**src/rtl/uart_pkg.sv**
```systemverilog
// ---------------------------------------------------------------------------
// uart_pkg
// Shared definitions for the UART receive path: data width, the receive
// controller state encoding and the per-cycle frame classification.
// No ports (package).
// ---------------------------------------------------------------------------
package uart_pkg;

   localparam int UART_DATA_W = 8;

   typedef enum logic [1:0] {
      OFF = 2'd0,
      RUN = 2'd1,
      GAP = 2'd2
   } rx_ctrl_state_t;

   typedef enum logic [1:0] {
      FC_NONE   = 2'd0,
      FC_GOOD   = 2'd1,
      FC_PARITY = 2'd2,
      FC_STOP   = 2'd3
   } frame_class_t;

   // A bad stop bit outranks everything, including a coincident rx_valid;
   // parity is only meaningful when rx_valid qualifies it.
   function automatic frame_class_t classify_frame(input logic valid,
                                                   input logic parity_err,
                                                   input logic stop_err);
      frame_class_t c;
      if (stop_err) begin
         c = FC_STOP;
      end else if (valid && parity_err) begin
         c = FC_PARITY;
      end else if (valid) begin
         c = FC_GOOD;
      end else begin
         c = FC_NONE;
      end
      return c;
   endfunction

endpackage

```
**src/rtl/uart_rx_fifo.sv**
```systemverilog
// ---------------------------------------------------------------------------
// uart_rx_fifo
// Synchronous byte FIFO with simultaneous push/pop and an occupancy output.
// A push while full is accepted only when a pop happens in the same cycle.
// Ports:
//   clk, reset_n       clock, async active-low reset
//   i_push, i_push_data  write request and byte
//   i_pop              read request (ignored when empty)
//   o_head             byte at the head of the queue
//   o_empty, o_full    status flags
//   o_level            occupancy 0..DEPTH
// ---------------------------------------------------------------------------
module uart_rx_fifo
   import uart_pkg::*;
#(
   parameter int DEPTH = 8
) (
   input  logic                     clk,
   input  logic                     reset_n,
   input  logic                     i_push,
   input  logic [UART_DATA_W-1:0]   i_push_data,
   input  logic                     i_pop,
   output logic [UART_DATA_W-1:0]   o_head,
   output logic                     o_empty,
   output logic                     o_full,
   output logic [$clog2(DEPTH):0]   o_level
);

   localparam int AW = $clog2(DEPTH);
   localparam int LW = AW + 1;

   logic [UART_DATA_W-1:0] r_mem [DEPTH];
   logic [AW-1:0]          r_wr_ptr;
   logic [AW-1:0]          r_rd_ptr;
   logic [LW-1:0]          r_level;
   logic                   w_push_ok;
   logic                   w_pop_ok;

   assign o_empty   = (r_level == LW'(0));
   assign o_full    = (r_level == LW'(DEPTH));
   assign w_pop_ok  = i_pop && !o_empty;
   // When full, the write slot equals the head slot; the head is read out
   // this cycle, so overwriting it at the edge is safe.
   assign w_push_ok = i_push && (!o_full || w_pop_ok);
   assign o_head    = r_mem[r_rd_ptr];
   assign o_level   = r_level;

   // Storage, pointers (wrap naturally at power-of-two depth) and occupancy.
   always_ff @(posedge clk or negedge reset_n) begin
      if (!reset_n) begin
         for (int i = 0; i < DEPTH; i++) begin
            r_mem[i] <= '0;
         end
         r_wr_ptr <= '0;
         r_rd_ptr <= '0;
         r_level  <= '0;
      end else begin
         if (w_push_ok) begin
            r_mem[r_wr_ptr] <= i_push_data;
            r_wr_ptr        <= r_wr_ptr + AW'(1);
         end
         if (w_pop_ok) begin
            r_rd_ptr <= r_rd_ptr + AW'(1);
         end
         case ({w_push_ok, w_pop_ok})
            2'b10:   r_level <= r_level + LW'(1);
            2'b01:   r_level <= r_level - LW'(1);
            default: r_level <= r_level;
         endcase
      end
   end

endmodule

```
**src/rtl/uart_rx_ctrl.sv**
```systemverilog
// ---------------------------------------------------------------------------
// uart_rx_ctrl
// Receive-side controller: classifies frame events, buffers good bytes,
// keeps saturating parity/stop error counters and a sticky overrun flag,
// and pulses idle_irq when the line goes quiet after a burst of bytes.
// Ports:
//   clk, reset_n                         clock, async active-low reset
//   enable                               frame intake enable
//   rx_data, rx_valid, rx_parity_err,
//   rx_stop_err                          receiver frame-event inputs
//   err_clear                            clear counters and overrun
//   rd_data, rd_valid, rd_ready          FIFO read port (valid/ready)
//   fifo_level                           occupancy 0..DEPTH
//   overrun, parity_cnt, stop_cnt        error status
//   idle_irq                             one-cycle idle-gap pulse
// ---------------------------------------------------------------------------
module uart_rx_ctrl
   import uart_pkg::*;
#(
   parameter int DEPTH       = 8,
   parameter int IDLE_CYCLES = 2048,
   parameter int CNT_W       = 8
) (
   input  logic                     clk,
   input  logic                     reset_n,
   input  logic                     enable,
   input  logic [UART_DATA_W-1:0]   rx_data,
   input  logic                     rx_valid,
   input  logic                     rx_parity_err,
   input  logic                     rx_stop_err,
   input  logic                     err_clear,
   output logic [UART_DATA_W-1:0]   rd_data,
   output logic                     rd_valid,
   input  logic                     rd_ready,
   output logic [$clog2(DEPTH):0]   fifo_level,
   output logic                     overrun,
   output logic [CNT_W-1:0]         parity_cnt,
   output logic [CNT_W-1:0]         stop_cnt,
   output logic                     idle_irq
);

   localparam int             CW        = $clog2(IDLE_CYCLES);
   localparam logic [CW-1:0]  IDLE_LAST = CW'(IDLE_CYCLES - 1);
   localparam logic [CNT_W-1:0] CNT_MAX = {CNT_W{1'b1}};

   rx_ctrl_state_t r_state, w_state_nxt;
   frame_class_t   w_class;
   logic [CW-1:0]  r_idle_cnt, w_idle_cnt_nxt;
   logic           r_idle_irq, w_irq;
   logic           r_overrun;
   logic [CNT_W-1:0] r_parity_cnt, r_stop_cnt;
   logic           w_empty, w_full, w_pop, w_good, w_drop, w_push_acc;

   // Frame events are ignored entirely while the controller is OFF.
   always_comb begin
      if (r_state != OFF) begin
         w_class = classify_frame(rx_valid, rx_parity_err, rx_stop_err);
      end else begin
         w_class = FC_NONE;
      end
   end

   assign w_good     = (w_class == FC_GOOD);
   assign w_pop      = rd_ready && !w_empty;
   assign w_drop     = w_good && w_full && !w_pop;
   assign w_push_acc = w_good && !w_drop;

   uart_rx_fifo #(.DEPTH(DEPTH)) u_fifo (
      .clk         (clk),
      .reset_n     (reset_n),
      .i_push      (w_good),
      .i_push_data (rx_data),
      .i_pop       (w_pop),
      .o_head      (rd_data),
      .o_empty     (w_empty),
      .o_full      (w_full),
      .o_level     (fifo_level)
   );

   assign rd_valid = !w_empty;

   // Error counters and sticky overrun; a coincident event beats err_clear.
   always_ff @(posedge clk or negedge reset_n) begin
      if (!reset_n) begin
         r_parity_cnt <= '0;
         r_stop_cnt   <= '0;
         r_overrun    <= 1'b0;
      end else begin
         if (w_class == FC_PARITY) begin
            if (r_parity_cnt == CNT_MAX) r_parity_cnt <= CNT_MAX;
            else if (err_clear)          r_parity_cnt <= CNT_W'(1);
            else                         r_parity_cnt <= r_parity_cnt + CNT_W'(1);
         end else if (err_clear) begin
            r_parity_cnt <= '0;
         end
         if (w_class == FC_STOP) begin
            if (r_stop_cnt == CNT_MAX) r_stop_cnt <= CNT_MAX;
            else if (err_clear)        r_stop_cnt <= CNT_W'(1);
            else                       r_stop_cnt <= r_stop_cnt + CNT_W'(1);
         end else if (err_clear) begin
            r_stop_cnt <= '0;
         end
         if (w_drop)         r_overrun <= 1'b1;
         else if (err_clear) r_overrun <= 1'b0;
      end
   end

   assign parity_cnt = r_parity_cnt;
   assign stop_cnt   = r_stop_cnt;
   assign overrun    = r_overrun;

   // FSM state, idle counter and registered irq.
   always_ff @(posedge clk or negedge reset_n) begin
      if (!reset_n) begin
         r_state    <= OFF;
         r_idle_cnt <= '0;
         r_idle_irq <= 1'b0;
      end else begin
         r_state    <= w_state_nxt;
         r_idle_cnt <= w_idle_cnt_nxt;
         r_idle_irq <= w_irq;
      end
   end

   // Next-state logic.
   always_comb begin
      w_state_nxt = r_state;
      if (!enable) begin
         w_state_nxt = OFF;
      end else begin
         case (r_state)
            OFF:     w_state_nxt = RUN;
            RUN:     w_state_nxt = w_push_acc ? GAP : RUN;
            GAP: begin
               if (w_push_acc)                   w_state_nxt = GAP;
               else if (r_idle_cnt == IDLE_LAST) w_state_nxt = RUN;
               else                              w_state_nxt = GAP;
            end
            default: w_state_nxt = OFF;
         endcase
      end
   end

   // Idle counter update and end-of-gap detection.
   always_comb begin
      w_irq          = 1'b0;
      w_idle_cnt_nxt = '0;
      if (!enable) begin
         w_idle_cnt_nxt = '0;
      end else begin
         case (r_state)
            GAP: begin
               if (w_push_acc) begin
                  w_idle_cnt_nxt = '0;
               end else if (r_idle_cnt == IDLE_LAST) begin
                  w_irq = 1'b1;
               end else begin
                  w_idle_cnt_nxt = r_idle_cnt + CW'(1);
               end
            end
            default: w_idle_cnt_nxt = '0;
         endcase
      end
   end

   assign idle_irq = r_idle_irq;

endmodule

```
**config.mk**
```make
export PLATFORM = ihp-sg13g2
export DESIGN_NAME = uart_rx_ctrl
export DESIGN_NICKNAME = d
export VERILOG_FILES = /design/src/rtl/uart_pkg.sv /design/src/rtl/uart_rx_fifo.sv /design/src/rtl/uart_rx_ctrl.sv
export SDC_FILE = /design/constraint.sdc
export NUM_CORES = 1
export LEC_CHECK = 0
export ABC_CLOCK_PERIOD_IN_PS = 2800
export BUFFER_PORTS_ARGS = -buffer_cell sg13g2_buf_2
export CORE_ASPECT_RATIO = 0.7
export CORE_MARGIN = 24
export CORE_UTILIZATION = 33
export CTS_CLUSTER_SIZE = 8
export DETAILED_ROUTE_END_ITERATION = 10
export GPL_TIMING_DRIVEN = 0
export MAX_ROUTING_LAYER = Metal4
export SETUP_SLACK_MARGIN = 0.1
export SLEW_MARGIN = 5
export SYNTH_ARGS = -nofsm -noshare
export SYNTH_HDL_FRONTEND = slang
export SYNTH_SLANG_ARGS = --single-unit
```
**constraint.sdc**
```tcl
create_clock -name clk -period 2.8 [get_ports clk]
set_input_delay 0.14 -clock clk [delete_from_list [all_inputs] [get_ports clk]]
set_output_delay 0.14 -clock clk [all_outputs]
set_load 0.02 [all_outputs]
```
==> Word-level counts from Yosys, hierarchy flattened <==
Cells that the tools add are included.
{ "word_totals": {"word_cells": 93, "register_bits": 105, "inputBits": 16} }
{ "classes": {"bitwise_logic": 2, "addsub": 7, "order_cmp": 3, "eq_ne": 11, "mux": 33, "n_reduce_logical": 20} }
{ "op_table": {"columns": ["cell", "n"], "rows": [
  ["2-to-1 mux 8 bit", 10],
  ["bitwise mux 64 bit", 1],
  ["2-to-1 mux 11 bit", 4],
  ["binary-select mux 8 bit (select 3 bit)", 1],
  ["demux 8 bit (select 3 bit)", 1],
  ["adder 8 x 1 -> 8 bit (second input constant)", 2],
  ["equality test 8 bit (second input constant)", 2],
  ["2-to-1 mux 2 bit", 7],
  ["adder 11 x 1 -> 11 bit (second input constant)", 1],
  ["equality test 11 bit (second input constant)", 1],
  ["nonzero test 2 bit", 5],
  ["equality test 2 bit (second input constant)", 4],
  [">= comparator 4 bit (second input constant)", 2],
  ["logical AND 1 bit", 8],
  ["NOT 3 -> 4 bit", 2],
  ["case mux 4 bit (2 select lines)", 1],
  ["2-to-1 mux 1 bit", 7],
  ["adder 3 x 1 -> 3 bit (second input constant)", 2],
  ["equality test 2 x 1 -> 1 bit (second input constant)", 3],
  ["case mux 2 bit (3 select lines)", 1],
  ["adder 4 x 1 -> 4 bit (second input constant)", 1],
  ["equality test 4 bit (second input constant)", 1],
  ["logical NOT 1 bit", 4],
  ["logical NOT 4 bit", 1],
  ["4 further kinds", 4]
]} }

==> Logic depth before layout (Yosys ltp) <==
{ "depth": {"word_depth": 12, "mapped_depth": 8} }

==> Cells and area by module <==
Synthesis repeated with hierarchy kept, for this count alone.
{ "unflattened": {"cells_unflattened": 415, "hier_area_um2": 9414.8} }
{ "modules_own_cells": {"columns": ["module", "cells_per_inst", "area_each_um2", "instances"], "rows": [
  ["uart_rx_fifo", 243, 6504.5, 1],
  ["uart_rx_ctrl", 172, 2910.3, 1]
]} }

==> Worst setup path after synthesis <==
No wires, ideal clock.
{ "synth_path": {"path_type": "register to register", "from": "register u_fifo.r_level[1] (netlist: u_fifo.o_level[1])", "to": "register u_fifo.r_mem[32] in the netlist's numbering", "setup_ns": 0.122, "t_arrival_ns": 1.057, "setup_slack_ns": 1.621, "n_path_buf": 3, "stages_incl_launch_ff": 8, "required_ns": 2.678, "cell_sequence": "dfrbpq_1 > buf_8 > nor3_1 > and2_1 > buf_4 > or4_1 > buf_2 > mux2_1"} }
{ "synth_via": {"elab_chain_len": 6} }
{ "synth_lines": {"columns": ["element", "line", "rtl"], "rows": [
  ["from (decl)", "uart_rx_fifo.sv:35", "logic [LW-1:0] r_level;"],
  ["from (signal assigned)", "uart_rx_fifo.sv:66", "2'b10: r_level <= r_level + LW'(1);"],
  ["from (signal assigned)", "uart_rx_fifo.sv:67", "2'b01: r_level <= r_level - LW'(1);"],
  ["from (signal assigned)", "uart_rx_fifo.sv:68", "default: r_level <= r_level;"],
  ["logical NOT 4 bit", "uart_rx_fifo.sv:39", "assign o_empty = (r_level == LW'(0));"],
  ["logical NOT 1 bit", "uart_rx_fifo.sv:41, uart_rx_ctrl.sv:64", null],
  ["logical AND 1 bit", "uart_rx_ctrl.sv:64", "assign w_pop = rd_ready && !w_empty;"],
  ["logical AND 1 bit", "uart_rx_fifo.sv:41", "assign w_pop_ok = i_pop && !o_empty;"],
  ["logical OR 1 bit (*)", "uart_rx_fifo.sv:44", "assign w_push_ok = i_push && (!o_full || w_pop_ok);"],
  ["logical AND 1 bit (*)", "uart_rx_fifo.sv:44", null],
  ["to (signal, indexed assignment)", "uart_rx_fifo.sv:59", "r_mem[r_wr_ptr] <= i_push_data;"],
  ["to (decl)", "uart_rx_fifo.sv:32", "logic [UART_DATA_W-1:0] r_mem [DEPTH];"]
]} }
Mark *: on every way between the ends. The rest lies on a longest branch, timed or not.
A chain may end at the register's enable or synchronous reset.

==> Final worst setup path <==
{ "layout_path": {"from": "register u_fifo.r_rd_ptr[0]", "to": "output rd_data[6]"} }
{ "layout_via": {"elab_chain_len": 4} }
{ "layout_lines": {"columns": ["element", "line", "rtl"], "rows": [
  ["from (decl)", "uart_rx_fifo.sv:34", "logic [AW-1:0] r_rd_ptr;"],
  ["from (signal assigned)", "uart_rx_fifo.sv:63", "r_rd_ptr <= r_rd_ptr + AW'(1);"],
  ["NOT 3 -> 4 bit (implied by the code)", "uart_rx_fifo.sv:45", "assign o_head = r_mem[r_rd_ptr];"],
  ["binary-select mux 8 bit (select 3 bit)", "uart_rx_fifo.sv:45", null],
  ["2-to-1 mux 8 bit (implied by the code) (2 in series)", "uart_rx_fifo.sv:45", null],
  ["to (decl)", "uart_rx_ctrl.sv:32", "output logic [UART_DATA_W-1:0] rd_data,"]
]} }
Every way passes these cells. The select of a mux whose other input is x is not followed.

==> flow_summary_export.csv <==
group,metric,value,unit
synth,synth_cell_types,31,
timing,finalSetupTns,0,ps
setup_path,ff2ff_path_depth,6,
routing,dr.pass1.iters,4,
setup_path,cpMostUsedCell,"buf_2",
grt,grt.overflow.total,0,
cells_and_area,stdcell_count,508,
power,p_total,4.956,mW
timing,clock_skew,3.849,ps
timing,slew_headroom,83.33,%
synth,synth_warnings,1,
setup_path,critPathMaxFanout,8,
routing,vias,3436,
flow_run,cap_violations,0,
routing,wl,17460,µm
clocking,cts_max_level,4,
min_path,min_path_type,"input port to flip-flop",
routing,routed_via_density,6.764,
die,start_util,34.23,%
die,die_w,249.4,µm
routing,drc_errors,0,
clocking,cts_made_buffers,17,
cells_and_area,final_area,10720,µm²
timing,clock.fmax,0.4529,GHz
setup_path,worst_ep_required_time,2660,ps
cells_and_area,antenna_cells,0,
setup_path,path_cells,"buf_2 > buf_1 > buf_2 > buf_1 > mux4_1 > mux2_1 > buf_2",
outcome,violations,"fanout limit",
die,ios,47,
timing,rsz0062_at_grt,"false",
synth,yosysSeqAreaShare,54.91,%
setup_path,reg2reg_from,"u_fifo.r_rd_ptr[0]",
power,clockPowerShare,26.3,%
power,combPwrFrac,21.1,%
timing,finalHoldViolations,0,
clocking,clock_latency,300,ps
outcome,status,"complete, but fails checks",
synth,syn_area_per_cell,22.52,µm²
synth,synth-seq-cells,105,
cells_and_area,final_net_count,519,
die,placementRows,36,
die,taps,0,
timing,period_share,78.85,%
die,die_area,47120,µm²
routing,postRouteAntennaNets,0,
clocking,cts-root-buf,"buf_8",
synth,ys.flop_type,"dfrbpq_1",
power,intPower,3.962,mW
power,p_sw,992.2,µW
placement,numPortBuffers,35,
clocking,path_clk_slew,30,ps
timing,setup_viol,0,
die,core_area,27370,µm²
grt,grt_max_degree,17,
grt,first_global_vias,3775,
grt,grt_first_pass_wirelength,27290,µm
clocking,cts_tree,"done",
clocking,cts_resized,0,
power,seqPwrFrac,52.6,%
power,ir_worst_vdd,4.465,mV
setup_path,crit_start,"u_fifo.r_rd_ptr[0]",
power,p_leak,1116,nW
grt,track_usage,7.062,%
min_path,hp-start,"err_clear",
cells_and_area,final_common_cell,"dfrbpq_1",
timing,drv_fanout,1,
timing,slew_viol_final,0,
cells_and_area,synthToLayoutAreaGrowth,14.45,%
cells_and_area,final_cell_mix,"105 x dfrbpq_1, 72 x mux2_1, 54 x buf_1, 41 x buf_2, 27 x nor3_1",
setup_path,arrival,2070,ps
clocking,holdBufCountCts,1,
setup_path,startpoint_type,"flip-flop",
timing,period_needed,2208,ps
clocking,cts_buffer_depth,2,
timing,holdWs,44.16,ps
clocking,cts_setup_buffers,0,
setup_path,r2r_setup_slack,1160,ps
power,swShare,20.02,%
setup_path,crit_type,"flip-flop to primary output",
setup_path,cp-end-kind,"primary output",
routing,drtIter0Drc,260,
placement,gp_congestion,0.5764,
grt,antenna_found_initial,0,
synth,syn_inst,416,
setup_path,slowest_delay,360,ps
routing,wl_per_cell,34.36,µm
placement,dpl.hpwl,13170,µm
cells_and_area,drive_gt1_share,14.76,%
synth,syn_area,9368,µm²
power,p_per_area,462.2,nW/µm²
clocking,clock-sinks,105,
placement,dpl_cell_area,9918,µm²
timing,tightest_slew,418.1,ps
min_path,worstHoldPathCells,2,
synth,syn-num-nets,432,
setup_path,crit_path_top_delay_cell,"buf_1",
placement,place_inst,483,
die,die_y,189.0,µm
-- layout make-up --
cell class / count / area [µm²]
inverter: 11 / 59.88
timing repair buffer: 68 / 566.1
fill: 1614 / 16650
buffer: 41 / 457.2
clock buffer: 17 / 749.3
multi-input combinational: 259 / 3707
sequential: 105 / 5144
clock inverter: 7 / 38.10
-- synth_stat cells, types with 4 or more instances --
cell type  instances  area [µm²]
nor2_1            11       79.83
mux2_1            72        1306
and4_1             4       58.06
xor2_1             7       101.6
nand3_1           16       145.2
buf_2              6       54.43
mux4_1            16       609.6
xnor2_1           20       290.3
inv_1             11       59.88
buf_1             22       159.7
and2_1             5       45.36
buf_4              7       101.6
nor4_1             5       54.43
or4_1              4       58.06
dfrbpq_1         105        5144
nand2_1           11       79.83
a21oi_1            9       81.65
o21ai_1           17       154.2
nand4_1           11       119.8
nor2b_1            6       54.43
buf_8              6       141.5
nor3_1            27       244.9
-- logic make-up (layout without fill, tap and decap cells) --
group                     count (synthesis)  after routing  synth area share [%]
xor gates and xnor gates                 27             27                 4.184
and+or+nand+nor                         115            115                 11.95
AOI/OAI and AO/OA                        29             29                 2.983
DFF                                     105            105                 54.91
muxes                                    88             88                 20.45
buffers and inverters                    52            144                 5.520
-- worst max-delay path, delay by kind of cell, from the launching register on --
family | cells | cell delay (ps)
buf+inv | 5 | 1140
mux | 2 | 450
flops | 1 | 170
-- power by group through the flow --
| stage | Clock [mW] | Combinational [mW] | Sequential, mW |
|---|---|---|---|
| 2_1_floorplan | 0 | 0.768 | 2.60 |
| 3_3_place_gp | 0 | 0.998 | 2.62 |
| 3_5_place_dp | 0 | 1.05 | 2.63 |
| 4_1_cts | 1.32 | 1.06 | 2.61 |
| 5_1_grt | 1.38 | 1.14 | 2.64 |
| 6_report | 1.30 | 1.04 | 2.61 |
-- through the flow --
stage / utilization, % / setup slack, ps
2_1_floorplan: - / 1621
3_3_place_gp: 35.39 / 1133
3_5_place_dp: 36.24 / 877.7
4_1_cts: 39.17 / 554.8
5_1_grt: 39.17 / 435.4
6_report: 39.17 / 592.2
-- per-layer routing --
metal	routed length (µm)	part of all wire, %	global-route usage (%)	vias to the layer above
Metal1	-	-	-	1773
Metal2	8986	51	12.25	1616
Metal3	8198	47	8.550	47
Metal4	271	1.6	0	0
Metal5	0	0	-	-
-- registers in the layout, indices dropped and copies added, names as in the netlist --
signal and flops:
idle_irq 1, overrun 1, parity_cnt 8, r_idle_cnt 11, r_state 2, stop_cnt 8, u_fifo.o_level 4, u_fifo.r_mem 64
u_fifo.r_rd_ptr 3, u_fifo.r_wr_ptr 3
-- worst paths after layout --
path / end
max: rd_data[6]
min: parity_cnt[3]
max reg2reg: u_fifo.r_rd_ptr[2]
min reg2reg: overrun
max in group asynchronous: u_fifo.r_mem[54]
min in group asynchronous: u_fifo.r_mem[26]
Power figures use the tool's default switching activity.
